===== src/rtl/layer_batch_sequencer.sv =====
// Layer/batch scheduler for the transpose-convolution core: issues start pulses once
// ifmap/weight dependencies are met, with output-BRAM clear, abort and run watchdog.
module layer_batch_sequencer #(
    parameter int NUM_LAYERS      = 4,
    parameter int LAYER_W         = 2,
    parameter int BATCH_W         = 4,
    parameter logic [NUM_LAYERS*BATCH_W-1:0] BATCH_LAST = {4'd0, 4'd0, 4'd3, 4'd7},
    parameter int CLEAR_CYCLES    = 2,
    parameter int WEIGHT_PREFETCH = 1,
    parameter int WRAP_LAYERS     = 1,
    parameter int TIMEOUT_CYCLES  = 0,
    parameter int TIMEOUT_W       = 16
) (
    input  logic               clk,
    input  logic               rst,
    input  logic               weight_write_done,
    input  logic               ifmap_write_done,
    input  logic               batch_complete,
    input  logic               ext_abort,
    output logic               start_pulse,
    output logic [BATCH_W-1:0] current_batch_id,
    output logic [LAYER_W-1:0] current_layer_id,
    output logic               layer_transition,
    output logic               clear_output_bram,
    output logic               all_batches_complete,
    output logic               busy,
    output logic               weight_ready,
    output logic               ifmap_ready,
    output logic               timeout_err
);

    typedef enum logic [2:0] {
        S_IDLE, S_CLEAR, S_ISSUE, S_RUN, S_WAIT_W, S_LAYER_DONE, S_FINISHED
    } state_t;

    localparam int CLR_W = (CLEAR_CYCLES > 1) ? $clog2(CLEAR_CYCLES) : 1;
    localparam logic [CLR_W-1:0]     CLR_LAST   = CLR_W'(CLEAR_CYCLES - 1);
    localparam logic [LAYER_W-1:0]   LAST_LAYER = LAYER_W'(NUM_LAYERS - 1);
    localparam logic                 TO_EN      = (TIMEOUT_CYCLES > 0);
    localparam logic [TIMEOUT_W-1:0] TO_LAST    = TO_EN ? TIMEOUT_W'(TIMEOUT_CYCLES - 1) : '0;

    state_t               state, state_nx;
    logic                 weight_prev, ifmap_prev;
    logic                 weight_loaded, ifmap_loaded;
    logic [CLR_W-1:0]     clr_cnt;
    logic [TIMEOUT_W-1:0] wd_cnt;
    logic [BATCH_W-1:0]   batch_last_cur;
    logic                 w_edge, i_edge, w_accept, bc_eff, clr_done;
    logic                 idle_exit, layer_exit, wait_exit;

    assign w_edge = weight_write_done & ~weight_prev;
    assign i_edge = ifmap_write_done & ~ifmap_prev;
    // Without prefetch, a weight set arriving while a batch is being issued/run is lost.
    assign w_accept = w_edge & ~ext_abort &
                      ((WEIGHT_PREFETCH != 0) || !(state == S_ISSUE || state == S_RUN));
    // The first cycle of RUN carries the start pulse; a completion there is stale.
    assign bc_eff   = batch_complete & (state == S_RUN) & ~start_pulse;
    assign clr_done = (clr_cnt == CLR_LAST);

    assign idle_exit  = (state == S_IDLE)       && (state_nx == S_ISSUE);
    assign layer_exit = (state == S_LAYER_DONE) && (state_nx == S_CLEAR);
    assign wait_exit  = (state == S_WAIT_W)     && (state_nx == S_ISSUE);

    always_comb begin
        batch_last_cur = '0;
        for (int i = 0; i < NUM_LAYERS; i++) begin
            if (current_layer_id == LAYER_W'(i))
                batch_last_cur = BATCH_LAST[i*BATCH_W +: BATCH_W];
        end
    end

    always_comb begin
        state_nx = state;
        case (state)
            S_IDLE:       if (weight_loaded && ifmap_loaded) state_nx = S_ISSUE;
            S_CLEAR:      if (clr_done) state_nx = S_ISSUE;
            S_ISSUE:      state_nx = S_RUN;
            S_RUN: begin
                if (bc_eff) begin
                    if (current_batch_id == batch_last_cur) begin
                        if (current_layer_id == LAST_LAYER && WRAP_LAYERS == 0)
                            state_nx = S_FINISHED;
                        else
                            state_nx = S_LAYER_DONE;
                    end else begin
                        state_nx = S_WAIT_W;
                    end
                end
            end
            S_WAIT_W:     if (weight_loaded) state_nx = S_ISSUE;
            S_LAYER_DONE: if (weight_loaded && ifmap_loaded) state_nx = S_CLEAR;
            S_FINISHED:   state_nx = S_FINISHED;
            default:      state_nx = S_IDLE;
        endcase
        if (ext_abort) state_nx = S_IDLE;
    end

    always_ff @(posedge clk or posedge rst) begin
        if (rst) begin
            state            <= S_IDLE;
            weight_prev      <= 1'b0;
            ifmap_prev       <= 1'b0;
            weight_loaded    <= 1'b0;
            ifmap_loaded     <= 1'b0;
            start_pulse      <= 1'b0;
            layer_transition <= 1'b0;
            current_batch_id <= '0;
            current_layer_id <= '0;
            clr_cnt          <= '0;
            wd_cnt           <= '0;
            timeout_err      <= 1'b0;
        end else begin
            state            <= state_nx;
            weight_prev      <= weight_write_done;
            ifmap_prev       <= ifmap_write_done;
            start_pulse      <= (state == S_ISSUE) && !ext_abort;
            layer_transition <= layer_exit;

            if (ext_abort) begin
                weight_loaded    <= 1'b0;
                ifmap_loaded     <= 1'b0;
                current_batch_id <= '0;
                current_layer_id <= '0;
                clr_cnt          <= '0;
                wd_cnt           <= '0;
                timeout_err      <= 1'b0;
            end else begin
                // A set landing on the consume/clear cycle wins: it is the next set.
                if (w_accept)               weight_loaded <= 1'b1;
                else if (state == S_ISSUE)  weight_loaded <= 1'b0;

                if (i_edge)                       ifmap_loaded <= 1'b1;
                else if (idle_exit || layer_exit) ifmap_loaded <= 1'b0;

                if (idle_exit) begin
                    current_batch_id <= '0;
                    current_layer_id <= '0;
                end else if (wait_exit) begin
                    current_batch_id <= current_batch_id + BATCH_W'(1);
                end else if (layer_exit) begin
                    current_batch_id <= '0;
                    current_layer_id <= (current_layer_id == LAST_LAYER) ? '0
                                        : current_layer_id + LAYER_W'(1);
                end

                if (state == S_CLEAR && !clr_done) clr_cnt <= clr_cnt + CLR_W'(1);
                else                               clr_cnt <= '0;

                if (state == S_ISSUE)
                    wd_cnt <= '0;
                else if (state == S_RUN && wd_cnt != '1)
                    wd_cnt <= wd_cnt + TIMEOUT_W'(1);

                if (TO_EN && state == S_RUN && wd_cnt == TO_LAST)
                    timeout_err <= 1'b1;
            end
        end
    end

    assign clear_output_bram    = (state == S_CLEAR);
    assign all_batches_complete = (state == S_LAYER_DONE) || (state == S_FINISHED);
    assign busy                 = !((state == S_IDLE) || (state == S_FINISHED));
    assign weight_ready         = weight_loaded;
    assign ifmap_ready          = ifmap_loaded;

endmodule


===== config.mk =====
export PLATFORM = ihp-sg13g2
export DESIGN_NAME = layer_batch_sequencer
export DESIGN_NICKNAME = d
export VERILOG_FILES = /design/src/rtl/layer_batch_sequencer.sv
export SDC_FILE = /design/constraint.sdc
export NUM_CORES = 1
export LEC_CHECK = 0
export ABC_AREA = 1
export BUFFER_PORTS_ARGS = -buffer_cell sg13g2_buf_1
export CAP_MARGIN = 20
export CORE_UTILIZATION = 40
export DETAILED_ROUTE_END_ITERATION = 8
export RECOVER_POWER = 25
export SYNTH_ARGS = -nofsm -noshare
export SYNTH_HDL_FRONTEND = slang
export SYNTH_SLANG_ARGS = --single-unit

===== constraint.sdc =====
create_clock -name clk -period 2.8 [get_ports clk]
set_input_delay 0.42 -clock clk [delete_from_list [all_inputs] [get_ports clk]]
set_output_delay 0.42 -clock clk [all_outputs]
set_load 0.005 [all_outputs]

# Yosys cells after proc, flatten, opt, wreduce, memory -nomap -nowiden
# Index checks and enable logic that the tools add are counted.
[word_totals]
regBits = 16
latch_bits = 0
ramBits = 0
mem_bits_ro = 0
inputBits = 6
out_inout_bits = 14
wordCells = 83
mem_count = 0
[op_classes]
addsub = 3
mul = 0
div_mod_pow = 0
n_lt_le_gt_ge = 0
n_eq_ne = 13
shifts = 0
mux = 29
bitwise = 9
reduce_logical = 19
[ops]
columns = ["operator", "n"]
rows = [
  ["3-bit two-way mux", 9],
  ["3-bit case mux with 7 select lines", 1],
  ["4-bit two-way mux", 5],
  ["2-bit two-way mux", 5],
  ["3-bit by 2-bit == test with 1-bit output, second input constant", 3],
  ["3-bit == test, second input constant", 3],
  ["1-bit two-way mux", 9],
  ["3-bit nonzero test", 3],
  ["3-bit by 1-bit == test with 1-bit output, second input constant", 2],
  ["1-bit logical AND", 6],
  ["1-bit AND", 5],
  ["4-bit by 1-bit adder with 4-bit output, second input constant", 1],
  ["2-bit == test, second input constant", 2],
  ["4-bit == test", 1],
  ["1-bit inverter", 4],
  ["4-bit nonzero test", 1],
  ["1-bit zero test", 3],
  ["3-bit zero test", 1],
  ["1-bit logical OR", 3],
  ["3-bit != test, second input constant", 1],
  ["2-bit by 1-bit adder with 2-bit output, second input constant", 1],
  ["2-bit by 1-bit == test with 1-bit output, second input constant", 1],
  ["2-bit zero test", 1],
  ["2-bit AND reduction", 1],
  ["1-bit adder, second input constant", 1],
]

# Depth between registers and ports, before layout
# Gate-level depths: netlist (run 1).
[depth]
depth_word = 16
ltp_mapped = 13
ltp_nobuf = 13

# Least setup slack after synthesis (run 1)
# OpenSTA, ideal clock, no wires.
[synth_timing]
kind = "input port to flip-flop"
from = "in batch_complete"
to = "reg current_batch_id[2]"
setup_ps = 118
arrival_ps = 1059
required_time_ps = 2682
path_slack_ps = 1623
cell_stages = 12
n_path_buf = 0
path_cell_list = "nand2b_2 -> nand2_2 -> nand2_1 -> nor2b_2 -> nand2_2 -> nand2_1 -> inv_2 -> nand2_2 -> nand3_1 -> nor2b_2 -> nand2_1 -> nand2_1"
[synth_between]
elab_chain_len = 10
word_cells_on_any_way = 14
cone_classes = "eq/ne (2); mux (6); bitwise (2); reduce/logical (4)"
[synth_lines]
columns = ["element", "line_no", "source"]
rows = [
  ["start: declaration", "18", "input logic batch_complete,"],
  ["1-bit AND (*) (2 in series)", "57", "assign bc_eff = batch_complete & (state == S_RUN) & ~start_pulse;"],
  ["3-bit two-way mux (*)", "79", "if (bc_eff) begin"],
  ["3-bit case mux with 7 select lines (*)", "74", "case (state)"],
  ["3-bit two-way mux (*)", "95", "if (ext_abort) state_nx = S_IDLE;"],
  ["via state_nx[0]", "42", "state_t state, state_nx;"],
  ["3-bit by 2-bit == test with 1-bit output", "60, 62", ""],
  ["1-bit logical AND", "62", "assign wait_exit = (state == S_WAIT_W) && (state_nx == S_ISSUE);"],
  ["4-bit two-way mux", "138", "end else if (wait_exit) begin"],
  ["4-bit two-way mux", "135", "if (idle_exit) begin"],
  ["4-bit two-way mux", "119", "if (ext_abort) begin"],
  ["end signal: assignment", "139", "current_batch_id <= current_batch_id + BATCH_W'(1);"],
  ["end: declaration", "21", "output logic [BATCH_W-1:0] current_batch_id,"],
]
# The timed path passes the listed nets; every way through them passes the cells marked *.
# A chain may end at the register's enable or synchronous reset.

# Worst setup path in the final report (run 1)
[layout_timing]
from = "reg state[0]"
to = "out all_batches_complete"
[layout_between]
elab_chain_len = 2
word_cells_on_any_way = 3
cone_classes = "eq/ne (2); reduce/logical (1)"
[layout_lines]
columns = ["element", "line_no", "source"]
rows = [
  ["start: declaration", "42", ""],
  ["start signal: assignment", "113", "state <= state_nx;"],
  ["3-bit == test", "161", "assign all_batches_complete = (state == S_LAYER_DONE) || (state == S_FINISHED);"],
  ["1-bit logical OR (*)", "161", ""],
  ["end: declaration", "25", "output logic all_batches_complete,"],
]
# Mark *: on every way between the ends. The rest lies on a longest branch, timed or not.

==> flow_summary_export.csv, run 1 <==
group,metric,value,unit
pwr,worst_ir_drop_vdd,2.24,mV
sta,final-hold-violation-count,0,
layout,area_delta_synth_final,11.0,%
yosys,ys_top_cells_by_area,"dfrbpq_1 (47%), nand2_1 (9.5%), nand2_2 (5.9%)",
yosys,synth.yosys.seq_area_share,46.9,%
sta,worstMarginPinSlew,0.224,ns
pwr,power-per-cell-area,227,nW/um^2
yosys,syn_area_per_cell,14.2,um^2
layout,num-fill-cells,259,
yosys,yosysUniqueCellTypes,25,
global_routing,global_route.usage.total,4.56,%
place,port_buffers,18,
die,core.rowCount,16,
worst_setup_path,critPathTopFamily,"flip-flops",
clock_network,setup_fix_buffers_added_after_clock_tree_synthesis,0,
clock_network,clkSlewWorstSetupHoldPaths,0.05,ns
clock_network,cts_root_buffer,"buf_2",
clock_network,clock_insertion_delay_at_the_later_pin_of_the_skew_report,0.19,ns
status,outcome,"complete, no violations",
sta,number_of_max_fanout_violations_in_the_final_report,0,
pwr,power.combinational.fraction,5.2,%
pwr,seq_power_share,75.1,%
yosys,syn-num-nets,124,
detailed_routing,vias_per_inst,5.26,
sta,rsz0062_at_grt,"no",
worst_setup_path,timing.critical_path.buf_inv,2,
global_routing,grt_remaining_overflow,0,
sta,slew_headroom,91.1,%
layout,final_nets,150,
detailed_routing,wire_per_inst,19.3,um
detailed_routing,antenna_viol_nets_final,0,
detailed_routing,vias,747,
die,die_height,99.7,um
die,design.portCount,20,
global_routing,grt_first_pass_wirelength,4.74,mm
sta,min_period,1.26,ns
pwr,static-leakage-power,131,nW
die,initial_core_util,43.0,%
die,tapCellCount,0,
detailed_routing,drt_first_pass_iters,4,
worst_setup_path,critical_path_peak_fanout,5,
layout,diode_count,0,
die,die_area,9930,um^2
yosys,dominantRegCellSynth,"dfrbpq_1",
sta,tns_setup,0,ns
clock_network,number_of_resized_instances_in_the_post_cts_repair_step,0,
worst_setup_path,critical-path-slowest-cell,"dfrbpq_1",
place,dp_hpwl,2.25,mm
sta,slew_violations,0,
yosys,syn-instance-count,118,
worst_setup_path,worst_path_largest_cell_delay,0.30,ns
clock_network,cts_inserted_buffers,5,
clock_network,ctsHtreeMaxLevel,2,
worst_setup_path,timing.critical_path.arrival,0.84,ns
yosys,ys_warn_count,1,
sta,hold-worst-slack,0.309,ns
worst_setup_path,crit_path_end_kind,"primary output",
yosys,yosys_register_bits,16,
pwr,internal_power,0.356,mW
yosys,cell_area_synth,1670,um^2
worst_setup_path,critPathRequiredTime,2.38,ns
worst_hold_path,hold_class,"reg -> reg",
sta,max_frequency,0.793,GHz
pwr,p_sw_share,15.4,%
pwr,p_switching,0.0648,mW
clock_network,clk_path_buf_depth,2,
layout,final_layout_size_suffix_gt1_share,21.1,%
pwr,power.clock.fraction,19.7,%
global_routing,grt_antenna_before_repair,0,
detailed_routing,first_iter_violations,44,
clock_network,tritoncts,"done",
sta,fin_crit_sh,45.0,%
yosys,synth_top_area_share,46.9,%
place,gp_congestion,0.475,
run,maxCapViolations,0,
die,die_width,99.7,um
sta,setup_violations,0,
detailed_routing,wirelength,2.74,mm
global_routing,via_count_of_the_first_global_routing_pass,828,
detailed_routing,drc,0,
place,place_worst_setup_slack,1.43,ns
worst_setup_path,criticalPathCategory,"reg -> out",
clock_network,cts.sinks,16,
sta,finClkSkew,0.00828,ns
clock_network,cts_hold_buf,0,
global_routing,grt_max_degree,9,
yosys,yosys.area.top_type,"dfrbpq_1",
sta,post-route-worst-setup-slack,1.54,ns
worst_setup_path,worst_setup_path_start_kind,"flop",
die,design.core.area,3890,um^2
worst_setup_path,worstPathCellList,"inv_8, nor2_2, nand2_2, nand2_1, buf_1",
-- layer usage --
layer | GRT usage, % | vias to the layer above | wire, um
Metal1 | - | 421 | -
Metal2 | 11.0 | 326 | 1490
Metal3 | 7.61 | 0 | 1250
Metal4 | 0 | 0 | 0
Metal5 | 0 | - | 0
-- cell families after synthesis --
family,after synthesis,share of synthesized area (%)
XOR/XNOR,1,0.868
flip-flops,16,46.9
buffers and inverters,19,7.48
AND/OR/NAND/NOR,76,41.6
AO/OA/AOI/OAI,5,2.71
other,1,0.434
-- synthesized netlist by cell type, types with 2 or more instances --
master and count:
a21oi_1 2, dfrbpq_1 16, inv_1 15, nand2_1 22, nand2_2 9, nand2b_1 2
nand3_1 7, nor2_1 12, nor2_2 7, nor2b_1 3, nor2b_2 3, nor3_1 4
nor3_2 2, o21ai_1 3
-- placed cells by master, fill, tap and decap left out, types with 2 or more instances in the layout --
cell type / count
nor2_2: 7
nand3_1: 7
nand2_1: 22
buf_2: 5
o21ai_1: 3
nor3_2: 2
dfrbpq_1: 16
buf_1: 20
nor3_1: 4
nor2_1: 12
nor2b_1: 3
inv_1: 15
nand2_2: 9
nor2b_2: 3
nand2b_1: 2
a21oi_1: 2
-- tightest hold or removal path, delay by kind of cell (launching register included) --
kind	cells	cell delay (ns)
flip-flops	1	0.19
AND/OR/NAND/NOR	2	0.08
-- final cells by class --
type,instances,area (um^2),share of cell area (%)
sequential,16,784,42.2
multi-input combinational,82,757,40.8
timing repair buffer,20,145,7.82
inverter,18,118,6.35
clock buffer,5,45.4,2.44
tie,1,7.26,0.391
-- flip-flops by register name (all words and copies together) (netlist names) --
| register | count |
|---|---|
| ifmap_prev | 1 |
| layer_transition | 1 |
| start_pulse | 1 |
| current_layer_id | 2 |
| weight_prev | 1 |
| current_batch_id | 4 |
| weight_ready | 1 |
| ifmap_ready | 1 |
| clr_cnt | 1 |
| state | 3 |
-- metrics by stage --
step	utilization [%]	total power [mW]	cell area [um^2]	std cells
floorplan	-	0.334	1670	118
global placement	46.5	0.342	1810	137
detailed placement	46.5	0.343	1810	137
CTS	47.7	0.426	1860	142
global route	47.7	0.439	1860	142
finish	47.7	0.421	1860	142
-- worst paths after layout --
check                                                start  cells after the start                               to  slack, ns
setup / recovery                        state[0]$_DFF_PP0_                      5             all_batches_complete       1.54
hold / removal             current_batch_id[3]$_DFFE_PP0P_                      2  current_batch_id[3]$_DFFE_PP0P_       0.31
setup reg to reg                        state[0]$_DFF_PP0_                     12  current_batch_id[1]$_DFFE_PP0P_       1.55
hold reg to reg            current_batch_id[3]$_DFFE_PP0P_                      2  current_batch_id[3]$_DFFE_PP0P_       0.31
max in group asynchronous                              rst                      3             ifmap_prev$_DFF_PP0_       2.06
min in group asynchronous                              rst                      2  current_batch_id[3]$_DFFE_PP0P_       0.45
-- power by group through the flow --
stage	clock (mW)	sequential [mW]	combinational [mW]
2_1_floorplan	0	0.320	0.0144
6_report	0.0828	0.316	0.0219
3_3_place_gp	0	0.321	0.0219
3_5_place_dp	0	0.321	0.0222
4_1_cts	0.0873	0.316	0.0224
5_1_grt	0.0969	0.316	0.0256
No activity file was read; power rests on OpenSTA's default activity.
==> inputs of run 2 (changes only) <==
- clock period: 2.8 -> 1.3 ns (I/O delays scaled with it)
==> run 2 against run 1 <==
Effect of this change:
- first-iteration DRC count grew 64%
- worst setup slack lost 1.4 ns
- critical path depth increased by 7
- final cell count up 2.1%
- sequential power increased by 120%
==> flow_summary_export.csv, run 2 (same netlist as run 1, synthesis figures left out) <==
group,metric,value,unit
detailed_routing,drc,0,
clock_network,cts_inserted_buffers,5,
sta,max_frequency,0.833,GHz
worst_setup_path,worst_setup_path_start_kind,"flop",
layout,final_layout_size_suffix_gt1_share,24.1,%
die,die_height,99.7,um
worst_setup_path,worstPathCellList,"nand2_2, nor2_2, nand2_2, nor2_2, nand2_2, nand2_2, nor2_2, nand3_1, nand3_1, nor2b_2, nand2_1, nand2_1",
worst_setup_path,r2r_end,"current_batch_id[2]$_DFFE_PP0P_",
die,initial_core_util,43.0,%
global_routing,grt_max_degree,9,
layout,largest_register_ffs,4,
die,design.portCount,20,
layout,num-fill-cells,249,
pwr,static-leakage-power,129,nW
sta,min_period,1.20,ns
sta,number_of_max_fanout_violations_in_the_final_report,0,
detailed_routing,vias_per_inst,5.52,
global_routing,global_route.usage.total,4.41,%
clock_network,clock_insertion_delay_at_the_later_pin_of_the_skew_report,0.18,ns
place,place_worst_setup_slack,0.0701,ns
status,outcome,"complete, no violations",
sta,worstMarginPinSlew,0.218,ns
place,dp_hpwl,2.27,mm
worst_hold_path,holdPathStages,1,
detailed_routing,vias,800,
global_routing,gr-max-usage-layer,"Metal2",
clock_network,ctsHtreeMaxLevel,2,
layout,largest_register,"current_batch_id",
sta,setup_violations,0,
sta,slew_headroom,91.3,%
pwr,power-per-cell-area,483,nW/um^2
die,design.core.area,3890,um^2
worst_setup_path,critical_path_peak_fanout,8,
worst_setup_path,criticalPathCategory,"reg -> reg",
worst_setup_path,critPathRequiredTime,1.36,ns
clock_network,cts.sinks,16,
place,port_buffers,18,
worst_setup_path,r2r_slack,0.10,ns
worst_setup_path,timing.critical_path.arrival,1.26,ns
detailed_routing,wire_per_inst,19.6,um
worst_setup_path,crit_path_frequent_cell,"nand2_2",
sta,fin_crit_sh,92.3,%
die,tapCellCount,0,
detailed_routing,antenna_viol_nets_final,0,
worst_hold_path,worstHoldStart,"weight_write_done",
die,die_area,9930,um^2
global_routing,via_count_of_the_first_global_routing_pass,784,
clock_network,cts_hold_buf,0,
sta,finClkSkew,0.00468,ns
layout,commonest_cells_after_routing_fill_and_taps_aside,"buf_1 (23), nand2_1 (21), inv_1 (14), dfrbpq_1 (13), nor2_1 (12)",
worst_setup_path,r2r_start,"state[1]$_DFF_PP0_",
worst_hold_path,min_delay_worst_endpoint,"weight_prev$_DFF_PP0_",
layout,area_delta_synth_final,12.9,%
worst_setup_path,critPathTopFamily,"simple AND/OR/NAND/NOR gates",
pwr,design_power_total,0.913,mW
worst_setup_path,timing.critical_path.buf_inv,0,
place,gp_congestion,0.477,
worst_setup_path,rr_worst_depth,12,
run,maxCapViolations,0,
clock_network,cts_root_buffer,"buf_2",
worst_setup_path,worst_path_largest_cell_delay,0.25,ns
clock_network,clk_path_buf_depth,2,
global_routing,grt_remaining_overflow,0,
clock_network,clkSlewWorstSetupHoldPaths,0.05,ns
sta,hold-worst-slack,0.101,ns
worst_setup_path,critical-path-slowest-cell,"dfrbpq_2",
global_routing,grt_util_metal3,6.93,%
worst_hold_path,hold_class,"in -> reg",
global_routing,grt_use_metal4,0.250,%
clock_network,tritoncts,"done",
detailed_routing,first_iter_violations,72,
sta,post-route-worst-setup-slack,0.100,ns
detailed_routing,wirelength,2.85,mm
place,place_area,1810,um^2
layout,diode_count,0,
layout,largest_registers,"current_batch_id: 4 flops, state: 3 flops, current_layer_id: 2 flops",
layout,finalInstanceArea,1890,um^2
global_routing,grt_antenna_before_repair,0,
pwr,worst_ir_drop_vdd,3.18,mV
layout,final_nets,153,
worst_setup_path,crit_path_end_kind,"flop",
detailed_routing,drt_first_pass_iters,5,
sta,slew_violations,0,
global_routing,grt_first_pass_wirelength,4.59,mm
layout,layout.cells.most_common,"buf_1",
die,die_width,99.7,um
sta,final-hold-violation-count,0,
global_routing,gr-usage-metal2,11.0,%
die,core.rowCount,16,
[run 2: worst register-to-register path, stage delays in order, from the launching register on]
cell and delay (ns):
dfrbpq_2 0.25, nand2_2 0.07, nor2_2 0.08, nand2_2 0.08, nor2_2 0.07, nand2_2 0.05, nand2_2 0.04, nor2_2 0.03
nand3_1 0.05, nand3_1 0.14, nor2b_2 0.12, nand2_1 0.07, nand2_1 0.04
[run 2: what timing repair did]
item	in CTS	in global routing
endpoints found under the setup margin	0	5
resized for setup	0	5
setup buffers	0	3
[run 2: final cells by class]
| cell class | count | area (um^2) | area share, % |
|---|---|---|---|
| Sequential cell | 16 | 789 | 41.8 |
| Clock buffer | 5 | 45.4 | 2.40 |
| Tie cell | 1 | 7.26 | 0.384 |
| Multi-Input combinational cell | 82 | 760 | 40.2 |
| Timing Repair Buffer | 23 | 167 | 8.84 |
| Inverter | 18 | 120 | 6.34 |
[run 2: how the worst max path moves through the flow]
stage / end / start / slack [ns] / depth (start not counted)
global placement: current_batch_id[2]$_DFFE_PP0P_ / state[0]$_DFF_PP0_ / 0.08 / 10
CTS: current_batch_id[2]$_DFFE_PP0P_ / state[0]$_DFF_PP0_ / 0.05 / 10
detailed placement: current_batch_id[2]$_DFFE_PP0P_ / state[0]$_DFF_PP0_ / 0.07 / 10
global route: current_batch_id[3]$_DFFE_PP0P_ / state[1]$_DFF_PP0_ / -0.04 / 12
finish: current_batch_id[2]$_DFFE_PP0P_ / state[1]$_DFF_PP0_ / 0.10 / 12
floorplan: current_batch_id[2]$_DFFE_PP0P_ / state[0]$_DFF_PP0_ / 0.23 / 12
[run 2: power by group]
part	switching, mW	internal [mW]	total, mW
Combinational	0.0314	0.0182	0.0496
Clock	0.106	0.0760	0.182
Sequential	0.00704	0.674	0.681
[run 2: per-layer routing]
metal	share of wire (%)	vias up	wire length, um
Metal1	-	430	-
Metal2	51	347	1460
Metal3	43	20	1230
Metal4	4.5	3	127
Metal5	0.70	-	20
[run 2: per-stage QoR]
stage	utilization (%)	setup TNS (ns)	instances
floorplan	-	0	118
global placement	46.5	0	137
detailed placement	46.5	0	137
CTS	47.7	0	142
global route	48.6	-0.104	145
finish	48.6	0	145
